<file path="src/rtl/fetch_unit.sv">
// Program-counter and instruction-fetch stage: fetches one word per instruction over a
// request/valid memory handshake and holds it for decode until commit selects the next PC.
module fetch_unit #(
    parameter int unsigned         XLEN     = 32,
    parameter logic [XLEN-1:0]     RESET_PC = '0
) (
    input  logic            clk,
    input  logic            reset,
    input  logic [1:0]      PCSrc,
    input  logic [XLEN-1:0] PCTarget,
    input  logic [XLEN-1:0] ALUResult,
    input  logic            Commit,
    output logic            IMemReq,
    output logic [XLEN-1:0] IMemAddr,
    input  logic            IMemValid,
    input  logic [31:0]     IMemRData,
    output logic [XLEN-1:0] PC,
    output logic [XLEN-1:0] PCPlus4,
    output logic [31:0]     Instr,
    output logic            InstrValid,
    output logic            Misaligned,
    output logic [31:0]     RetireCount
);

    typedef enum logic [1:0] {
        FETCH = 2'b00,
        EXEC  = 2'b01,
        HALT  = 2'b10
    } state_t;

    state_t          state;
    logic [XLEN-1:0] next_pc;

    assign PCPlus4  = PC + XLEN'(4);
    assign IMemAddr = PC;
    // Gated by reset so an in-flight request is withdrawn the moment reset asserts.
    assign IMemReq    = reset && (state == FETCH);
    assign InstrValid = (state == EXEC);

    always_comb begin
        next_pc = PCPlus4;
        unique case (PCSrc)
            2'b01:   next_pc = PCTarget;
            2'b10:   next_pc = ALUResult & ~XLEN'(1);
            default: next_pc = PCPlus4;
        endcase
    end

    always_ff @(posedge clk or negedge reset) begin
        if (!reset) begin
            state       <= FETCH;
            PC          <= RESET_PC;
            Instr       <= 32'h0000_0013;
            Misaligned  <= 1'b0;
            RetireCount <= '0;
        end else begin
            unique case (state)
                FETCH: begin
                    if (IMemValid) begin
                        Instr <= IMemRData;
                        state <= EXEC;
                    end
                end
                EXEC: begin
                    if (Commit) begin
                        PC          <= next_pc;
                        RetireCount <= RetireCount + 32'd1;
                        if (next_pc[1:0] == 2'b00) begin
                            state <= FETCH;
                        end else begin
                            Misaligned <= 1'b1;
                            state      <= HALT;
                        end
                    end
                end
                HALT: begin
                    state <= HALT;
                end
                default: begin
                    state <= FETCH;
                end
            endcase
        end
    end

endmodule

</file>
<file path="config.mk">
export PLATFORM = asap7
export DESIGN_NAME = fetch_unit
export DESIGN_NICKNAME = d
export VERILOG_FILES = /design/src/rtl/fetch_unit.sv
export SDC_FILE = /design/constraint.sdc
export NUM_CORES = 1
export LEC_CHECK = 0
export ABC_CLOCK_PERIOD_IN_PS = 370
export BUFFER_PORTS_ARGS = -buffer_cell BUFx3_ASAP7_75t_R
export CORE_UTILIZATION = 51
export CORNER = BC
export CTS_CLUSTER_DIAMETER = 8
export DETAILED_ROUTE_END_ITERATION = 8
export GPL_TIMING_DRIVEN = 0
export PLACE_DENSITY = 0.83
export SLEW_MARGIN = 0
export SYNTH_ARGS = -nofsm -noshare
export SYNTH_HDL_FRONTEND = slang
export SYNTH_SLANG_ARGS = --single-unit
</file>
<file path="constraint.sdc">
# times in ps, capacitances in fF
create_clock -name clk -period 370 [get_ports clk]
set_clock_uncertainty 15 [all_clocks]
set_input_delay 74 -clock clk [delete_from_list [all_inputs] [get_ports clk]]
set_output_delay 74 -clock clk [all_outputs]
set_load 5 [all_outputs]
</file>
==> results of run 1 <==
-- final timing paths --
check / from / to / cells past startpoint
worst max register to register: RetireCount[8] / RetireCount[30] / 6
min in group asynchronous: reset / RetireCount[31] / 1
worst min-delay path: IMemRData[11] / Instr[11] / 2
worst max-delay path: IMemAddr[6] / PCPlus4[29] / 7
max in group asynchronous: reset / IMemAddr[5] / 2
worst min register to register: Misaligned / Misaligned / 1
-- power by group through the flow --
stage	sequential (W)	combinational (W)	clock, W
final	0.000312	0.000135	0.000243
after CTS	0.000312	0.000134	0.000243
after floorplan	0.000321	0.0000686	0
after detailed placement	0.000322	0.000133	0
after global placement	0.000322	0.000131	0
after global routing	0.000313	0.000140	0.000256
-- registers in the layout, summed over array words and instances (netlist names) --
name         count
state            2
Instr           32
RetireCount     32
Misaligned       1
IMemAddr        32
-- critical path, stage by stage, from the launching register on --
cell         delay, ps
DFFASRHQNx1         46
OR5x1               40
OR4x2               41
BUFx6f              21
OR4x1               31
NAND2x1              9
AND2x2              17
BUFx3               16
-- Yosys cell counts (all sizes together) --
master	instances
AND2	36
AND3	10
AND4	1
AND5	1
AO21	63
AO22	12
AO221	17
AO222	4
AO32	6
AOI21	3
AOI22	5
BUF	64
DFFASRHQN	99
INV	105
NAND2	10
NOR2	38
NOR3	1
OA21	13
OA211	2
OA22	3
OAI21	13
OAI22	1
OR2	11
OR3	27
OR4	25
OR5	13
TIEHI	1
XNOR2	44
XOR2	1
-- area by class of cell --
| type | instances | share of cell area (%) |
|---|---|---|
| inverter | 105 | 3.83 |
| tie | 99 | 3.61 |
| timing repair buffer | 278 | 20.5 |
| buffer | 64 | 4.11 |
| clock inverter | 2 | 0.340 |
| tap | 94 | 2.29 |
| clock buffer | 13 | 1.28 |
| multi-input combinational | 360 | 32.8 |
| sequential | 99 | 31.3 |
-- cells by family (layout without fill, tap and decap cells) --
| logic type | after synthesis | after routing | synth area share, % |
|---|---|---|---|
| and+or+nand+nor | 173 | 173 | 18.9 |
| DFF | 99 | 99 | 43.5 |
| buffers and inverters | 169 | 462 | 10.9 |
| AOI/OAI and AO/OA | 142 | 142 | 18.2 |
| xor gates and xnor gates | 45 | 45 | 8.50 |
| other | 1 | 99 | 0.0507 |
-- stage by stage --
stage                     util (%)  power [W]  area (µm²)  hold slack (ps)  std cells
after floorplan                  -   0.000389        90.5             21.0        727
after global placement        70.7   0.000453         116             22.2       1084
after detailed placement      70.9   0.000455         117             22.2       1085
after CTS                     72.6   0.000690         119             17.6       1108
after global routing          72.9   0.000709         120             15.6       1114
final                         72.9   0.000690         120             17.2       1114
-- layer usage --
layer | GRT usage, % | vias up | part of all wire [%]
M6 | 0 | 0 | 0
M7 | 0 | - | 0
M1 | - | 2736 | -
M2 | 25.5 | 3934 | 32
M3 | 23.9 | 682 | 46
M4 | 6.44 | 148 | 16
M5 | 5.14 | 0 | 6.2
-- what timing repair did --
action                                  CTS  global route
setup buffers                             8             6
resized for setup                         6             2
endpoints found under the setup margin   18             6
pin swaps                                 3             4
hold buffers                              0             0
cloned                                    0             0
==> impl_results.rst, run 1 <==
.. list-table::
   :header-rows: 1

   * - Metric
     - Value
   * - Detailed-placement wirelength estimate
     - 1830 µm
   * - Max-capacitance violation count
     - 0
   * - Netlist Area Pre-Place
     - 86.2 µm²
   * - Critical Path Sink Type
     - output port
   * - Flop pwr share
     - 45.2%
   * - Reg-to-reg setup timing slack
     - 100 ps
   * - Clock sinks
     - 99
   * - Type of the worst setup path
     - register to output port
   * - Via count
     - 7500
   * - Final critical-path required period
     - 364 ps
   * - Total overflow reported by the global router
     - 0
   * - Worst Hold Class
     - input pin to register
   * - Setup repair after global routing missed its margin
     - false
   * - Post-synthesis to final-layout area growth
     - 39.1%
   * - Pre-CTS setup slack
     - 18.4 ps
   * - Post-DR wirelength/cell
     - 2.10 µm
   * - Initial drt markers
     - 204
   * - Final Setup Violations
     - 0
   * - Global router's overall resource usage
     - 12.3%
   * - Count of endpoints failing hold in the final timing report
     - 0
   * - Nets
     - 1118
   * - Core area
     - 164 µm²
   * - Clock root buffer master
     - BUFx4
   * - Status
     - finished clean
   * - Number of remaining DRC errors
     - 0
   * - Arrival time worst endpoint
     - 275 ps
   * - Area of combinational cells with multiple inputs
     - 39.3 µm²
   * - Count of TritonRoute iterations in the first routing pass
     - 4
   * - Logic gate share of total power
     - 19.5%
   * - Synthesized flop and latch total
     - 99
   * - Unique cell type count in the Yosys netlist
     - 36
   * - Clk buf depth
     - 2
   * - Worst EP required
     - 281 ps
   * - Buffers on Ports
     - 263
   * - Startpoint kind of the worst setup timing path
     - register
   * - M4 Routed Length
     - 378 µm
   * - Worst path setup slack after routing
     - 6.04 ps
   * - Wire length of the first global-routing pass
     - 3540 µm
   * - Total die area
     - 225 µm²
   * - Clock share of power
     - 35.3%
   * - Post-route fraction of the period consumed by the critical path
     - 98.4%
   * - Vert. Die Dim
     - 15.0 µm
   * - Max Slew Vio Count
     - 0
   * - Transition time at the pin with the least slew margin
     - 116 ps
   * - Number of rows created at floorplan
     - 47
   * - Global placer's final weighted congestion
     - 0.577
   * - Share of cells above drive strength 1
     - 46.4%
   * - Source-to-sink clock delay at the later pin of the worst-skew pair
     - 50 ps
   * - Highest attainable clock frequency
     - 2750 MHz
   * - Combined flip-flop and latch cell area
     - 37.5 µm²
   * - Largest fanout on the critical path
     - 10
   * - Relative slew slack
     - 63.8%
   * - Number of diodes added for antenna fixing
     - 0
   * - Number of buffers created by CTS
     - 9
   * - Fill cell instance count of the final layout
     - 887
   * - Leak Pwr
     - 78.9 nW
   * - Cell types with the largest area share after synthesis
     - DFFASRHQNx1 (44%), XNOR2x2 (6.7%), AO21x1 (6.4%)
   * - Number of vias per cell after detailed routing
     - 6.73
   * - Clk slew on worst S/H paths
     - 24 ps
   * - TritonCTS clock tree
     - built
   * - Most common cell after layout, fill and taps aside
     - BUFx3
   * - Commonest cells after routing, fill and taps aside
     - BUFx3 (280), INVx1 (105), DFFASRHQNx1 (99), TIEHIx1 (99), AO21x1 (63)
   * - Post-synthesis area per instance
     - 0.137 µm²
   * - Switch share
     - 31.3%
   * - Count of mapped cells out of synthesis
     - 629
   * - Ys Warns
     - 1
   * - Overall die width
     - 15.0 µm
   * - Pin count of the biggest net entering global routing
     - 58
   * - Setup tns final
     - 0 ps
   * - Internal Pwr Total
     - 0.000474 W
   * - IO Count
     - 265
   * - Net switching power of the design
     - 0.000216 W
   * - Seq/Total Area, Yosys
     - 43.5%
   * - Area share of the leading cell type in the synthesized netlist
     - 43.5%
   * - Power per cell area
     - 5750 nW/µm²
   * - Leading area contributor after synthesis
     - DFFASRHQNx1
   * - Number of H-tree branching levels
     - 3
   * - Amount of wire on M3 after detailed routing
     - 1070 µm
   * - Vias in the first global route
     - 6926
   * - Initial standard-cell utilization of the core
     - 52.4%
   * - Peak supply drop
     - 0.00207 V
   * - Routed wire length
     - 2340 µm
   * - Routed length on M2
     - 744 µm
   * - Remaining number of nets flagged by the antenna check after routing
     - 0
No activity file was read; power rests on OpenSTA's default activity.
==> run 2: changes to the inputs <==
- CORE_ASPECT_RATIO: default -> 0.8
==> run 2 against run 1 <==
Critical path depth unchanged. Register-to-register slack about the same. Sequential share of layout area hardly changed. Core utilization is 0.11 points higher. Setup slack about the same. Critical path type unchanged. Largest cell class unchanged.
==> impl_results.rst, run 2 (synthesis results as in run 1) <==
.. list-table::
   :header-rows: 1

   * - Metric
     - Value
   * - Critical Path Sink Type
     - output port
   * - Reg-to-reg setup timing slack
     - 99 ps (about the same)
   * - Most common cell after layout, fill and taps aside
     - BUFx3
   * - Nets
     - 1118 (unchanged)
   * - Arrival time worst endpoint
     - 275 ps (about the same)
   * - Vias in the first global route
     - 7094 (+2.4%)
   * - Initial standard-cell utilization of the core
     - 52.6% (+0.11 points)
   * - Max Slew Vio Count
     - 0 (unchanged)
   * - Remaining number of nets flagged by the antenna check after routing
     - 0 (unchanged)
   * - Crit path launch
     - IMemAddr[4]
   * - Core area
     - 164 µm² (-0.21%)
   * - Total die area
     - 225 µm² (+0.14%)
   * - Worst EP required
     - 281 ps (about the same)
   * - Total overflow reported by the global router
     - 0 (unchanged)
   * - Startpoint kind of the worst setup timing path
     - register
   * - Via count
     - 7513 (+0.17%)
   * - Cell count after placement
     - 1075 (-0.92%)
   * - Count of buffer and inverter cells on the critical path
     - 2 (unchanged)
   * - Wire length of the first global-routing pass
     - 3610 µm (+1.8%)
   * - Overall die width
     - 16.5 µm (+10%)
   * - Post-synthesis to final-layout area growth
     - 39.0% (about the same)
   * - Clock sinks
     - 99 (unchanged)
   * - Clk slew on worst S/H paths
     - 24 ps (about the same)
   * - Peak supply drop
     - 0.00311 V (+50%)
   * - Initial drt markers
     - 234 (+15%)
   * - Highest attainable clock frequency
     - 2750 MHz (about the same)
   * - Cell breakdown of the critical path
     - OR5x1 > OR5x1 > BUFx6f > OR4x1 > NAND2x1 > AND2x2 > BUFx3
   * - Global router's overall resource usage
     - 12.6% (+0.24 points)
   * - Worst Hold Class
     - input pin to asynchronous set/reset pin
   * - Standard cell area after detailed placement
     - 116 µm² (-0.25%)
   * - Setup tns final
     - 0 ps (unchanged)
   * - CP delay by family, top
     - simple AND/OR/NAND/NOR gates
   * - Number of vias per cell after detailed routing
     - 6.80 (+0.99%)
   * - Leak Pwr
     - 78.8 nW (about the same)
   * - Post-route fraction of the period consumed by the critical path
     - 98.4% (about the same)
   * - Final critical-path required period
     - 364 ps (+0.0228 ps)
   * - Post-DR wirelength/cell
     - 2.13 µm (+1.7%)
   * - Clk buf depth
     - 2 (unchanged)
   * - Global placer's final weighted congestion
     - 0.591 (+2.5%)
   * - Clock root buffer master
     - BUFx4
   * - Max-capacitance violation count
     - 0 (unchanged)
   * - Transition time at the pin with the least slew margin
     - 150 ps (+34.4 ps)
   * - Standard cell with the maximum stage delay on the critical path
     - DFFASRHQNx1
   * - IO Count
     - 265 (unchanged)
   * - Pin count of the biggest net entering global routing
     - 61 (+5.2%)
   * - Largest fanout on the critical path
     - 5 (-5)
   * - Number of remaining DRC errors
     - 0 (unchanged)
   * - Worst path setup slack after routing
     - 6.02 ps (-0.0228 ps)
   * - Number of buffers created by CTS
     - 9 (unchanged)
   * - Buffers on Ports
     - 263 (unchanged)
   * - TritonCTS clock tree
     - built
   * - Final instance count without filler cells
     - 1105 (-0.81%)
   * - Detailed-placement wirelength estimate
     - 1880 µm (+2.8%)
   * - Startpoint of the most critical register-to-register path
     - RetireCount[9]
   * - Status
     - finished clean
   * - Routed wire length
     - 2360 µm (+0.86%)
   * - Relative slew slack
     - 53.0% (-11 points)
   * - Count of TritonRoute iterations in the first routing pass
     - 4 (unchanged)
   * - Most numerous cell on the critical path
     - OR5x1
   * - Hold-fix buffers, CTS
     - 0 (unchanged)
   * - Final instance area
     - 120 µm² (about the same)
   * - Type of the worst setup path
     - register to output port
   * - Number of diodes added for antenna fixing
     - 0 (unchanged)
   * - Count of endpoints failing hold in the final timing report
     - 0 (unchanged)
   * - Final Setup Violations
     - 0 (unchanged)
   * - Share of cells above drive strength 1
     - 46.4% (+0.053 points)
   * - Slowest cell delay on critical path
     - 45 ps (about the same)
   * - Worst hold slack
     - 10.6 ps (-6.59 ps)
   * - Power per cell area
     - 5720 nW/µm² (-0.46%)
   * - Source-to-sink clock delay at the later pin of the worst-skew pair
     - 52 ps (+2 ps)
   * - Vert. Die Dim
     - 13.6 µm (-9.2%)
   * - Commonest cells after routing, fill and taps aside
     - BUFx3 (279), INVx1 (105), DFFASRHQNx1 (99), TIEHIx1 (99), AO21x1 (63)
   * - Number of H-tree branching levels
     - 3 (unchanged)
   * - Setup repair after global routing missed its margin
     - true
   * - Pre-CTS setup slack
     - 20.4 ps (+1.99 ps)
   * - Number of rows created at floorplan
     - 42 (-11%)
run 2: final cells by class:
| class | count | area [µm²] |
|---|---|---|
| Fill cell | 914 | 44.3 |
| Clock inverter | 6 | 1.08 |
| Tap cell | 84 | 2.45 |
| Timing Repair Buffer | 278 | 24.6 |
| Multi-Input combinational cell | 360 | 39.3 |
| Tie cell | 99 | 4.33 |
| Sequential cell | 99 | 37.5 |
| Buffer | 64 | 4.91 |
| Inverter | 105 | 4.59 |
| Clock buffer | 10 | 1.09 |
run 2: routing by layer:
metal | track usage (%) | vias up | routed length [µm] | part of all wire [%]
M5 | 5.09 | 0 | 163 | 6.9
M2 | 28.3 | 3910 | 795 | 34
M6 | 0 | 0 | 0 | 0
M1 | - | 2738 | - | -
M3 | 23.4 | 669 | 1050 | 45
M4 | 5.39 | 196 | 345 | 15
M7 | 0 | - | 0 | 0
run 2: worst register-to-register path: cells and delay by family (launching register included):
kind	cells	stage delay, ps
AND/OR/NAND/NOR	4	155
XOR/XNOR	1	10
flip-flops	1	55
buffers and inverters	1	21
run 2: report_power, final:
| part | switching, W | total, W | internal (W) | leakage (nW) |
|---|---|---|---|---|
| logic | 0.0000705 | 0.000135 | 0.0000641 | 65.8 |
| clock network | 0.000154 | 0.000240 | 0.0000856 | 1.36 |
| registers | 0.00000797 | 0.000312 | 0.000304 | 11.6 |
| total | 0.000232 | 0.000686 | 0.000454 | 78.8 |
run 2: worst paths after layout:
check                           cells after the start              end
worst max-delay path                                7      PCPlus4[23]
worst min-delay path                                1     IMemAddr[23]
worst max register to register                      6  RetireCount[23]
worst min register to register                      1       Misaligned
max in group asynchronous                           2        Instr[16]
min in group clk                                    2         Instr[1]
run 2: what timing repair did:
| item | CTS | global route |
|---|---|---|
| endpoints found under the setup margin | 17 | 7 |
| gates resized for setup | 6 | 1 |
| cloned | 0 | 0 |
| pin swaps | 5 | 4 |
| setup buffers | 9 | 5 |
| endpoints found under the hold margin | 0 | 0 |
run 2: per-stage QoR:
step                power, W  utilization (%)
floorplan           0.000389                -
global placement    0.000453             70.7
detailed placement  0.000455             70.9
CTS                 0.000688             72.8
global route        0.000706             73.0
finish              0.000686             73.0
==> run 3: changes to the inputs <==
- BUFFER_PORTS_ARGS: -buffer_cell BUFx3_ASAP7_75t_R -> default
- CORE_UTILIZATION: 51 -> 60
- DONT_BUFFER_PORTS: default -> 1
- HOLD_SLACK_MARGIN: default -> 6.0
- PLACE_DENSITY: 0.83 -> 0.78
==> run 3 against run 2 <==
The flow now finishes with violations (setup timing). Sequential share of layout area up 6.1 points. First-iteration DRC count down 19%. Count of clock-buffer cells in the layout unchanged. Hold slack worse by 5.9 ps. Highest routed layer unchanged. Die area down 13%. Wire length down 7.4%. Final cell count down 21%. Combinational power down 32%. Register-to-register slack worse by 22 ps. Setup slack worse by 27 ps. Core utilization down 1.6 points.
==> impl_results.rst, run 3 (synthesis results as in run 1) <==
.. list-table::
   :header-rows: 1

   * - Metric
     - Value
   * - Clk buf depth
     - 2 (unchanged)
   * - Count of TritonRoute iterations in the first routing pass
     - 4 (unchanged)
   * - Status
     - finished, violations left
   * - IO Count
     - 265 (unchanged)
   * - Largest fanout on the critical path
     - 8 (+3)
   * - Arrival time worst endpoint
     - 302 ps (+27 ps)
   * - Violated checks
     - setup timing
   * - Number of vias per cell after detailed routing
     - 7.63 (+12%)
   * - Transition time at the pin with the least slew margin
     - 248 ps (+97.4 ps)
   * - Power per cell area
     - 6450 nW/µm² (+13%)
   * - Routed length on M2
     - 679 µm (-15%)
   * - Final instance count without filler cells
     - 871 (-21%)
   * - Max-capacitance violation count
     - 0 (unchanged)
   * - Final critical-path required period
     - 391 ps (+27.0 ps)
   * - Post-synthesis to final-layout area growth
     - 16.3%
   * - Clock sinks
     - 99 (unchanged)
   * - Peak supply drop
     - 0.00329 V (+5.7%)
   * - Nets
     - 890 (-20%)
   * - Setup repair after global routing missed its margin
     - true
   * - Clk slew on worst S/H paths
     - 24 ps (about the same)
   * - Post-route fraction of the period consumed by the critical path
     - 106% (+7.3 points)
   * - Clock root buffer master
     - BUFx4
   * - Final Setup Violations
     - 20 (+20)
   * - Vert. Die Dim
     - 12.7 µm (-6.7%)
   * - Remaining number of nets flagged by the antenna check after routing
     - 0 (unchanged)
   * - Wire length of the first global-routing pass
     - 3270 µm (-9.5%)
   * - Via count
     - 6643 (-12%)
   * - Global-route M3 utilization
     - 25.9% (+2.5 points)
   * - Reg-to-reg setup timing slack
     - 77 ps (-22 ps)
   * - Overall die width
     - 15.4 µm (-6.9%)
   * - Startpoint kind of the worst setup timing path
     - register
   * - Worst hold slack
     - 4.71 ps (-5.91 ps)
   * - Total overflow reported by the global router
     - 0 (unchanged)
   * - Number of H-tree branching levels
     - 3 (unchanged)
   * - Pin count of the biggest net entering global routing
     - 100 (+64%)
   * - Routed wire length
     - 2180 µm (-7.4%)
   * - Commonest cells after routing, fill and taps aside
     - INVx1 (105), DFFASRHQNx1 (99), TIEHIx1 (99), BUFx2 (92), AO21x1 (62)
   * - Fill cell instance count of the final layout
     - 741 (-19%)
   * - Source-to-sink clock delay at the later pin of the worst-skew pair
     - 52 ps (about the same)
   * - Initial drt markers
     - 189 (-19%)
   * - Cell count after placement
     - 805 (-25%)
   * - Vias in the first global route
     - 6138 (-13%)
   * - Amount of wire on M3 after detailed routing
     - 1030 µm (-2.5%)
   * - M4 Routed Length
     - 354 µm (+2.6%)
   * - Most common cell after layout, fill and taps aside
     - INVx1
   * - Number of rows created at floorplan
     - 39 (-7.1%)
   * - Share of cells above drive strength 1
     - 31.8% (-15 points)
   * - Type of the worst setup path
     - register to output port
   * - Number of remaining DRC errors
     - 0 (unchanged)
   * - Number of diodes added for antenna fixing
     - 0 (unchanged)
   * - Initial standard-cell utilization of the core
     - 61.4% (+8.9 points)
   * - Detailed-placement wirelength estimate
     - 1600 µm (-15%)
   * - Global router's overall resource usage
     - 13.0% (+0.47 points)
   * - M2 usage in global routing
     - 26.8% (-1.5 points)
   * - Worst path setup slack after routing
     - -21.0 ps (-27.0 ps)
   * - Buffers on Ports
     - 0 (-100%)
   * - Critical Path Sink Type
     - output port
   * - Leak Pwr
     - 58.3 nW (-26%)
   * - Global placer's final weighted congestion
     - 0.585 (-1.0%)
   * - Core area
     - 140 µm² (-14%)
   * - Total die area
     - 196 µm² (-13%)
   * - Post-DR wirelength/cell
     - 2.50 µm (+17%)
   * - Highest attainable clock frequency
     - 2560 MHz (-6.9%)
   * - Relative slew slack
     - 22.6% (-30 points)
   * - Number of buffers created by CTS
     - 9 (unchanged)
   * - Worst EP required
     - 281 ps (about the same)
   * - Worst Hold Class
     - input pin to asynchronous set/reset pin
   * - M4 GRT Util
     - 7.29% (+1.9 points)
   * - TritonCTS clock tree
     - built
   * - Count of endpoints failing hold in the final timing report
     - 0 (unchanged)
   * - Peak-usage layer in the global routing report
     - M2
   * - Max Slew Vio Count
     - 0 (unchanged)
-- run 3: cell types whose count changed in the layout (fill, tap and decap cells not counted), sizes merged --
| cell | previous run | this run |
|---|---|---|
| CKINVDC | 2 | 3 |
| BUF | 352 | 124 |
| INV | 109 | 108 |
-- run 3: layout make-up --
class | count | area [µm²] | area share, %
clock inverter | 6 | 1.27 | 1.26
multi-input combinational | 360 | 39.9 | 39.8
inverter | 105 | 4.59 | 4.58
tie | 99 | 4.33 | 4.32
sequential | 99 | 37.5 | 37.4
buffer | 64 | 4.91 | 4.90
tap | 78 | 2.27 | 2.27
timing repair buffer | 50 | 4.45 | 4.43
clock buffer | 10 | 1.09 | 1.09
-- run 3: layer usage --
layer  share of wire [%]  vias to the layer above
M4                    16                      161
M7                     0                        -
M3                    47                      685
M6                     0                        0
M5                   5.6                        0
M1                     -                     2282
M2                    31                     3515
-- run 3: critical path, stage by stage, from the launching register on --
cell         delay [ps]
DFFASRHQNx1          76
OR5x1                47
OR5x1                36
BUFx6f               18
OR4x1                33
NAND2x1              14
AND2x4               20
-- run 3: worst paths after layout --
check | from | endpoint | cells past startpoint
worst max-delay path | IMemAddr[2] | PCPlus4[23] | 6
worst min-delay path | reset | RetireCount[8] | 1
worst max register to register | IMemAddr[2] | IMemAddr[25] | 6
worst min register to register | Misaligned | Misaligned | 1
max in group asynchronous | reset | Instr[4] | 1
min in group clk | Commit | IMemAddr[18] | 1
-- run 3: power breakdown --
group	total, W	internal [W]	leakage [nW]	switching, W
clock network	0.000241	0.0000855	1.35	0.000156
logic	0.0000924	0.0000309	45.3	0.0000615
registers	0.000313	0.000305	11.6	0.00000854
-- run 3: stage by stage --
step	utilization [%]	setup TNS, ps	total power [W]	instance area, µm²	setup WS [ps]
CTS	70.7	-157	0.000646	99.3	-18.3
floorplan	-	0	0.000389	90.5	36.1
global placement	66.1	0	0.000396	92.8	12.7
finish	71.4	-217	0.000647	100	-21.0
detailed placement	66.1	0	0.000397	92.8	12.0
global route	71.4	-340	0.000663	100	-27.4
-- run 3: timing repair --
item | CTS | global route
gates cloned | 0 | 0
setup endpoints to repair | 21 | 22
endpoints found under the hold margin | 129 | 3
setup buffers | 10 | 6
hold buffers | 31 | 3
pin swaps | 14 | 16
